**src/rtl/vga_img_pkg.sv**
```systemverilog
// Shared definitions for the VGA image path.
// Holds the row-writer FSM state type, the default word and row widths,
// and the layout of the 8-bit RAM word address {bank, row_idx[5:0], half}.
// packAddr builds that address from its three fields.
package vga_img_pkg;

  localparam int WORD_W_DEF = 32;
  localparam int ROW_W_DEF  = 2 * WORD_W_DEF;
  localparam int ADDR_W     = 8;
  localparam int ADDR_IDX_W = 6;

  typedef enum logic [1:0] {
    ST_IDLE  = 2'd0,
    ST_WR_LO = 2'd1,
    ST_WR_HI = 2'd2
  } wrState_t;

  function automatic logic [ADDR_W-1:0] packAddr(
    input logic                  bank,
    input logic [ADDR_IDX_W-1:0] idx,
    input logic                  half
  );
    return {bank, idx, half};
  endfunction

endpackage

```
**src/rtl/row_ram_writer.sv**
```systemverilog
// row_ram_writer
// Takes one edge-detected pixel row per transfer from the coprocessor and
// writes it into an external frame RAM as two words, low half first.
// Every output comes straight from a register.
//
// Ports:
//   clk        : system clock, rising edge
//   reset      : synchronous, active-high reset
//   row_data   : ROW_W-bit pixel row
//   row_sof    : row_data is row 0 of a new frame
//   row_valid  : row_data/row_sof valid
//   row_ready  : a row is accepted this cycle when row_valid is also high
//   wr_data    : RAM write data (WORD_W bits)
//   wr_addr    : RAM word address {bank, row_idx, half}
//   wr_en      : RAM write strobe
//   frame_done : one-cycle pulse after the last row of a frame is written
//   disp_bank  : bank the VGA reader should display
//
// Configuration macro FRAME_DOUBLE_BUFFER_EN: when defined, the write bank
// flips after every completed frame and disp_bank points at the other bank.
// When it is not defined, both banks stay at 0.
module row_ram_writer
  import vga_img_pkg::*;
#(
  parameter int ROWS   = 64,
  parameter int ROW_W  = ROW_W_DEF,
  parameter int WORD_W = WORD_W_DEF
) (
  input  logic              clk,
  input  logic              reset,
  input  logic [ROW_W-1:0]  row_data,
  input  logic              row_sof,
  input  logic              row_valid,
  output logic              row_ready,
  output logic [WORD_W-1:0] wr_data,
  output logic [ADDR_W-1:0] wr_addr,
  output logic              wr_en,
  output logic              frame_done,
  output logic              disp_bank
);

  localparam int IDX_W = $clog2(ROWS);

  wrState_t          r_state, w_nextState;
  logic [ROW_W-1:0]  r_row, w_row;
  logic [IDX_W-1:0]  r_rowIdx, w_rowIdx;
  logic              r_wbank, w_wbank;
  logic              r_dispBank, w_dispBank;
  logic              r_wrEn, w_wrEn;
  logic [WORD_W-1:0] r_wrData, w_wrData;
  logic [ADDR_W-1:0] r_wrAddr, w_wrAddr;
  logic              r_frameDone, w_frameDone;
  logic              r_rowReady, w_rowReady;

  logic              w_accept;
  logic              w_frameEnd;
  logic [IDX_W-1:0]  w_idxAfter;
  logic [IDX_W-1:0]  w_acceptIdx;

  // Ready is a register rather than a decode of the state so that it is
  // held low through reset and rises on the first clock after it.
  assign w_accept   = row_valid && r_rowReady;

  // Leaving WR_HI finishes the current row; the index (and, at the last
  // row, the frame) advance on that same edge, so a row accepted in
  // WR_HI must already be addressed with the advanced values.
  assign w_frameEnd = (r_state == ST_WR_HI) && (r_rowIdx == IDX_W'(ROWS - 1));
  assign w_idxAfter = (r_state == ST_WR_HI) ? r_rowIdx + IDX_W'(1) : r_rowIdx;

  // A start-of-frame row always lands at row 0, dropping any partial frame.
  assign w_acceptIdx = row_sof ? '0 : w_idxAfter;

  // Next-state and next-register values; everything holds unless changed.
  always_comb begin
    w_nextState = r_state;
    w_row       = r_row;
    w_rowIdx    = r_rowIdx;
    w_wbank     = r_wbank;
    w_dispBank  = r_dispBank;
    w_wrEn      = 1'b0;
    w_wrData    = r_wrData;
    w_wrAddr    = r_wrAddr;
    w_frameDone = 1'b0;

    if (w_frameEnd) begin
      w_frameDone = 1'b1;
`ifdef FRAME_DOUBLE_BUFFER_EN
      w_wbank    = ~r_wbank;
      w_dispBank = r_wbank;
`endif
    end

    case (r_state)
      ST_WR_LO: begin
        w_wrEn      = 1'b1;
        w_wrData    = r_row[ROW_W-1:WORD_W];
        w_wrAddr    = packAddr(r_wbank, ADDR_IDX_W'(r_rowIdx), 1'b1);
        w_nextState = ST_WR_HI;
      end
      default: begin
        if (w_accept) begin
          w_row       = row_data;
          w_rowIdx    = w_acceptIdx;
          w_wrEn      = 1'b1;
          w_wrData    = row_data[WORD_W-1:0];
          w_wrAddr    = packAddr(w_wbank, ADDR_IDX_W'(w_acceptIdx), 1'b0);
          w_nextState = ST_WR_LO;
        end else begin
          w_rowIdx    = w_idxAfter;
          w_nextState = ST_IDLE;
        end
      end
    endcase

    w_rowReady = (w_nextState != ST_WR_LO);
  end

  // State and output registers; reset discards any latched row.
  always_ff @(posedge clk) begin
    if (reset) begin
      r_state     <= ST_IDLE;
      r_row       <= '0;
      r_rowIdx    <= '0;
      r_wbank     <= 1'b0;
      r_dispBank  <= 1'b0;
      r_wrEn      <= 1'b0;
      r_wrData    <= '0;
      r_wrAddr    <= '0;
      r_frameDone <= 1'b0;
      r_rowReady  <= 1'b0;
    end else begin
      r_state     <= w_nextState;
      r_row       <= w_row;
      r_rowIdx    <= w_rowIdx;
      r_wbank     <= w_wbank;
      r_dispBank  <= w_dispBank;
      r_wrEn      <= w_wrEn;
      r_wrData    <= w_wrData;
      r_wrAddr    <= w_wrAddr;
      r_frameDone <= w_frameDone;
      r_rowReady  <= w_rowReady;
    end
  end

  assign row_ready  = r_rowReady;
  assign wr_data    = r_wrData;
  assign wr_addr    = r_wrAddr;
  assign wr_en      = r_wrEn;
  assign frame_done = r_frameDone;
  assign disp_bank  = r_dispBank;

endmodule
```
**config.mk**
```make
export PLATFORM = ihp-sg13g2
export DESIGN_NAME = row_ram_writer
export DESIGN_NICKNAME = d
export VERILOG_FILES = /design/src/rtl/vga_img_pkg.sv /design/src/rtl/row_ram_writer.sv
export SDC_FILE = /design/constraint.sdc
export NUM_CORES = 1
export LEC_CHECK = 0
export BUFFER_PORTS_ARGS = -buffer_cell sg13g2_buf_4
export CAP_MARGIN = 20
export CORE_MARGIN = 22
export CORE_UTILIZATION = 54
export DETAILED_ROUTE_END_ITERATION = 12
export GPL_TIMING_DRIVEN = 0
export PLACE_DENSITY = 0.78
export SYNTH_ARGS = -nofsm -noshare
export SYNTH_HDL_FRONTEND = slang
export SYNTH_SLANG_ARGS = --single-unit
```
**constraint.sdc**
```tcl
create_clock -name clk -period 2.5 [get_ports clk]
set_input_delay 0.25 -clock clk [delete_from_list [all_inputs] [get_ports clk]]
set_output_delay 0.25 -clock clk [all_outputs]
set_load 0.005 [all_outputs]
```
=== Word level (Yosys, flattened, before mapping) ===
Cells that the tools add are included.

* Register bits: 115
* Input bits: 68
* Word-level logic and storage cells: 30

* Add/subtract/negate cells: 1
* Equality and inequality tests: 4
* Muxes and demuxes: 12
* Bitwise operators: 1
* Reduce and logical (&&, ||, !) cells: 4

{| class="wikitable"
|+ Operators by type and width
! kind !! number
|-
| $mux W32 || 2
|-
| $mux W6 || 3
|-
| $mux W8 || 2
|-
| $add A6 B1 Y6 const B || 1
|-
| $eq A6 B6 Y1 const B || 1
|-
| $mux W1 || 4
|-
| $eq A2 B1 Y1 const B || 1
|-
| $eq A2 B2 Y1 const B || 1
|-
| $logic_and A1 B1 Y1 || 2
|-
| $mux W2 || 1
|-
| $ne A2 B1 Y1 const B || 1
|-
| $reduce_and A2 Y1 || 1
|-
| $reduce_bool A2 Y1 || 1
|-
| $not A1 Y1 || 1
|}

=== Longest topological paths before layout ===
Gate-level depths: netlist of run 1.

* Word-level depth: 5
* Gate-level depth with buffers: 7
* Gate-level depth less buffers: 5

=== Worst setup path before layout of run 1 ===
OpenSTA, ideal clock, no wires.

* Path type: input port to flip-flop
* Start: in row_valid
* End: reg r_wrAddr[6] (netlist: wr_addr[6])
* Library setup time: 0.126 ns
* Arrival time: 0.814 ns
* Data required time: 2.374 ns
* Slack: 1.560 ns
* Stages: 6
* Path buffers: 1
* Cells stage by stage: and3_1 -> buf_4 -> nor2_1 -> and3_1 -> o21ai_1 -> a21oi_1

* Longest elaborated chain between the ends: 2

{| class="wikitable"
|+ RTL lines
! element !! RTL line !! source
|-
| from (decl) || row_ram_writer.sv:33 || <nowiki>input logic row_valid,</nowiki>
|-
| $logic_and A1 B1 Y1 || row_ram_writer.sv:62 || <nowiki>assign w_accept = row_valid && r_rowReady;</nowiki>
|-
| $reduce_bool A2 Y1 (no line) || - ||
|-
| to (signal assigned) || row_ram_writer.sv:139 || <nowiki>r_wrAddr <= w_wrAddr;</nowiki>
|-
| to (decl) || row_ram_writer.sv:51 || <nowiki>logic [ADDR_W-1:0] r_wrAddr, w_wrAddr;</nowiki>
|}

No other way between the ends.
A chain may end at the register's enable or synchronous reset.

=== Worst setup path after layout of run 1 ===
* Start: reg r_rowReady (netlist: row_ready)
* End: reg r_row[36]

* Longest elaborated chain between the ends: 2

{| class="wikitable"
|+ RTL lines
! element !! RTL line !! source
|-
| from (decl) || row_ram_writer.sv:53 || <nowiki>logic r_rowReady, w_rowReady;</nowiki>
|-
| from (signal assigned) || row_ram_writer.sv:141 || <nowiki>r_rowReady <= w_rowReady;</nowiki>
|-
| $logic_and A1 B1 Y1 || row_ram_writer.sv:62 ||
|-
| $reduce_and A2 Y1 (no line) || - ||
|-
| to (signal assigned) || row_ram_writer.sv:133 || <nowiki>r_row <= w_row;</nowiki>
|-
| to (decl) || row_ram_writer.sv:45 || <nowiki>logic [ROW_W-1:0] r_row, w_row;</nowiki>
|}

No other way between the ends.

==> impl_metrics.ini, run 1 <==
[global_route]
grt_pass1_wl_mm = 25.3
grt.total_usage_pct = 8.81
grt_overflow = 0
grt_pass1_vias = 3688
antenna_found_initial = 0
grt_max_degree = 17

[setup_path]
critPathCaptureType = flip-flop
setup.worst_path.start_class = flip-flop
cp.required_ps = 2700
crit_fanout = 8
path_class = reg -> reg
cp_data_arrival_time_ps = 1710

[drt]
vias_per_cell = 5.23
route.metal3.wl_mm = 6.46
drt_iter0_drc = 171
ant_nets = 0
wl_metal2_mm = 9.14
wl_per_cell_um = 23.4
wl_mm = 16.0
post-route-drc-count = 0
route.metal4.wl_um = 353
num_vias = 3559
first_pass_iters = 4

[layout]
final_cell_mix = buf_4 (111), dfrbpq_1 (82), tiehi (82), nor2_1 (81), nand2_1 (68)
post-route-cell-area_um2 = 10100
drive_gt1_share_pct = 21.0
fin_nets = 737
diodes = 0
syn_to_final_growth_pct = 38.9
final_common_cell = buf_4

[sta]
max_freq_mhz = 661
setup_tns_ps = 0
drv_fanout = 1
finalSetupViolations = 0
finalHoldViolCount = 0
period_share_pct = 60.5
worstMarginPinSlew_ps = 270
drv_slew = 0
slew_headroom_pct = 89.2
skew_ps = 3.45
rsz0062_at_grt = no
final.min_clock_period_ps = 1510

[floorplan]
core_um2 = 13100
fp.dieW_um = 160
io_pins = 112
taps = 0
dieArea_um2 = 25600
initial_core_util_pct = 55.5
placement_rows = 30
die_y_um = 160

[hold_path]
hold_class = in -> reg

[clock_network]
tritoncts = built
cts_buffers = 17
htreeDepth = 4
cts-root-buf = buf_4
clockBufferDepth = 2
cts.hold.buffers_added = 0
clk_pin_slew_ps = 40
cts_resized = 0
clk_latency_ps = 330
cts_setup_buffers = 0
cts_sinks = 82

[job]
maxCapViolations = 0

[place]
gp_congestion = 0.553
io_buffers = 108
placed_cell_area_um2 = 9650
hpwl_mm = 12.9

[synth]
syn-mean-instance-area_um2 = 16.9
synth-seq-cells = 82
synth-seq-area-share_pct = 55.2
synth.distinct_cells = 28
synth_cells = 432
ys_warn_count = 1
synthesis.area_um2 = 7280

[power]
p_leak_nw = 256
power.density_nw_per_um2 = 300
vdd_drop_max_mv = 3.15

[run_status]
violations = fanout limit
status = finished with violations
==> final timing paths <==
path | from | to | cells after the start | slack, ps
setup / recovery | row_ready | r_row[36] | 8 | 990
hold / removal | row_data[34] | r_row[34] | 3 | 80
setup reg to reg | row_ready | r_row[36] | 8 | 990
hold reg to reg | r_row[38] | r_row[38] | 2 | 300
==> final cells by class <==
class	instances	area, µm²
Clock buffer	17	392
Buffer	34	327
Clock inverter	14	76.2
Tie cell	84	610
Multi-Input combinational cell	308	2890
Inverter	6	32.7
Sequential cell	82	4020
Timing Repair Buffer	136	1770
Fill cell	582	3000
==> stage by stage <==
stage	hold WS (ps)	cells	worst slack (ps)	utilization (%)	power, W
detailed placement	289	650	913	73.5	0.00220
finish	83.0	681	988	77.1	0.00304
CTS	69.5	681	971	77.1	0.00306
global route	47.3	681	843	77.1	0.00315
global placement	287	622	1330	72.0	0.00218
floorplan	278	514	1560	-	0.00204
==> where the power goes <==
group	internal (W)	switching, W
sequential	0.00186	0.0000223
combinational	0.000169	0.000136
clock	0.000499	0.000354
total	0.00253	0.000512
==> cells in the mapped netlist, drive strengths merged <==
master / count / area, µm²
nand3: 1 / 9.07
or2: 1 / 9.07
o21ai: 12 / 109
tiehi: 1 / 7.26
nand3b: 2 / 25.4
nor3: 40 / 377
a21o: 1 / 12.7
nand2b: 5 / 45.4
and2: 1 / 9.07
nand2: 69 / 504
dfrbpq: 82 / 4020
or3: 3 / 38.1
a221oi: 3 / 43.5
nor2: 82 / 599
buf: 34 / 327
nor2b: 6 / 54.4
tielo: 1 / 7.26
a22oi: 7 / 75.9
inv: 6 / 32.7
and3: 2 / 25.4
mux2: 32 / 581
a21oi: 41 / 372
==> per-layer routing <==
layer / GRT usage (%) / up-vias / share of wire (%)
Metal4: 0 / 0 / 2.2
Metal5: 0 / - / 0
Metal1: - / 1905 / -
Metal2: 24.2 / 1586 / 57
Metal3: 12.5 / 68 / 40
==> sequential cells by signal, indices dropped and copies added, names as in the netlist <==
register and cells:
r_state 2, r_row 32, r_rowIdx 6, row_ready 1
frame_done 1, wr_en 1, wr_data 32, wr_addr 7
==> kinds of logic (layout without fill, tap and decap cells) <==
kind of cell	count (synthesis)	after routing	synth area share (%)
other	2	84	0.199
AND/OR/NAND/NOR	212	212	23.3
flip-flops	82	82	55.2
multiplexers	32	32	7.97
buffers and inverters	40	207	4.93
AO/OA/AOI/OAI	64	64	8.42
==> critical path, cell delays in order, from the launching register on <==
cell      delay [ps]
dfrbpq_1         210
nand2_2          130
buf_4            120
buf_1            190
nor2_2           240
buf_8            130
buf_1            170
nand2_1          100
a21oi_1           80
Note: power is estimated with default switching activity, not from simulation.
==> inputs of run 2 (changes only) <==
Clock period 2.5 ns to 1.6 ns, I/O delays scaled along.
==> run 2 against run 1 <==
  * The flow still finishes with violations (fanout limit)
  * Maximum frequency grew 5.4%
  * Design area increased by 5.3%
  * Routed wire length up 5.1%
  * Critical path type unchanged
  * Combinational power increased by 75%
  * Count of clock-buffer cells in the layout is the same
  * First-iteration DRC count up 34%
  * Non-clock buffer count is 34 higher
  * Utilization rose by 4.1 points
  * Die area did not move
  * Largest cell class unchanged
  * Register-to-register slack worse by 820 ps
  * Global-route usage increased by 0.42 points
  * Flip-flop and latch count is the same
==> impl_metrics.ini, run 2 (synthesis gave the netlist of run 1 again) <==
[place]
hpwl_mm = 12.9
gp_congestion = 0.553
io_buffers = 108

[clock_network]
cts_sinks = 82
clk_pin_slew_ps = 40
cts-root-buf = buf_4
clk_latency_ps = 340
tritoncts = built
htreeDepth = 4
clockBufferDepth = 2
cts_buffers = 17

[drt]
wl_metal2_mm = 9.78
num_vias = 3714
route.metal4.wl_um = 304
wl_per_cell_um = 23.4
first_pass_iters = 4
vias_per_cell = 5.19
route.metal3.wl_mm = 6.68
drt_iter0_drc = 229
post-route-drc-count = 0
wl_mm = 16.8
ant_nets = 0

[power]
total_power_w = 0.00481
power.density_nw_per_um2 = 452
vdd_drop_max_mv = 5.56
p_leak_nw = 237

[global_route]
grt_pass1_wl_mm = 26.7
grt_overflow = 0
grt_max_degree = 17
grt.total_usage_pct = 9.23
grt_pass1_vias = 3893
antenna_found_initial = 0

[sta]
max_freq_mhz = 697
drv_fanout = 1
final.min_clock_period_ps = 1430
rsz0062_at_grt = no
slew_headroom_pct = 89.2
worstMarginPinSlew_ps = 270
finalHoldViolCount = 0
skew_ps = 3.01
period_share_pct = 89.7
drv_slew = 0
setup_tns_ps = 0
finalSetupViolations = 0

[setup_path]
crit_fanout = 8
path_class = reg -> reg
cp_data_arrival_time_ps = 1640
critPathCaptureType = flip-flop
cp.required_ps = 1810
setup.worst_path.start_class = flip-flop

[run_status]
violations = fanout limit
status = finished with violations

[floorplan]
die_y_um = 160
fp.dieW_um = 160
io_pins = 112
dieArea_um2 = 25600
initial_core_util_pct = 55.5
core_um2 = 13100
placement_rows = 30
taps = 0

[job]
maxCapViolations = 0

[layout]
final_cell_mix = buf_4 (111), dfrbpq_1 (82), tiehi (82), nor2_1 (81), nand2_1 (68)
drive_gt1_share_pct = 20.3
syn_to_final_growth_pct = 46.2
final_common_cell = buf_4
diodes = 0
fin_nets = 771

[hold_path]
hold_class = in -> reg
run 2: cell types whose count changed in the layout (fill, tap and decap cells not counted), sizes merged:
cell,delta
dlygate4sd3,+31
buf,+3
run 2: layer usage:
layer	vias to the layer above	global-route usage (%)	share of wire (%)
Metal3	66	13.0	40
Metal5	-	0	0
Metal4	0	0	1.8
Metal1	1969	-	-
Metal2	1679	25.4	58
run 2: area by class of cell:
class                           instances  area, µm²
Sequential cell                        82       4020
Multi-Input combinational cell        308       2890
Fill cell                             530       2470
Timing Repair Buffer                  170       2300
Tie cell                               84        610
Clock buffer                           17        392
Buffer                                 34        327
Clock inverter                         14       76.2
Inverter                                6       32.7
run 2: worst paths after layout:
kind	start	endpoint	slack, ps	depth (start not counted)
hold reg to reg	r_row[49]	r_row[49]	300	2
hold / removal	row_data[36]	r_row[36]	9	3
setup reg to reg	row_ready	r_row[47]	170	9
setup / recovery	row_ready	r_row[47]	170	9
run 2: metrics by stage:
stage	utilization (%)	hold slack [ps]	setup WS (ps)	cell area, µm²	instances
after floorplan	-	266	672	7880	514
after global placement	72.0	287	509	9440	622
after detailed placement	73.5	289	103	9650	650
after CTS	80.6	0.236	70.8	10600	709
after global routing	81.2	11.9	35.9	10600	715
final	81.2	8.74	165	10600	715
run 2: report_power, final:
group,switching (W),total [W],internal (W)
combinational,0.000225,0.000531,0.000306
clock,0.000559,0.00134,0.000780
sequential,0.0000361,0.00294,0.00290
total,0.000819,0.00481,0.00399
run 2: worst max-delay path, cell delays in order, from the launching register on:
cell,delay [ps]
dfrbpq_1,210
nand2_2,130
buf_4,110
buf_1,200
nor2_2,110
buf_2,120
buf_8,80
buf_1,170
nand2_1,100
a21oi_1,70
run 2: timing repair:
action | in CTS | in global routing
endpoints found under the hold margin | 28 | 3
resized for setup | 0 | 0
setup buffers | 0 | 3
endpoints found under the setup margin | 0 | 19
hold buffers | 28 | 3
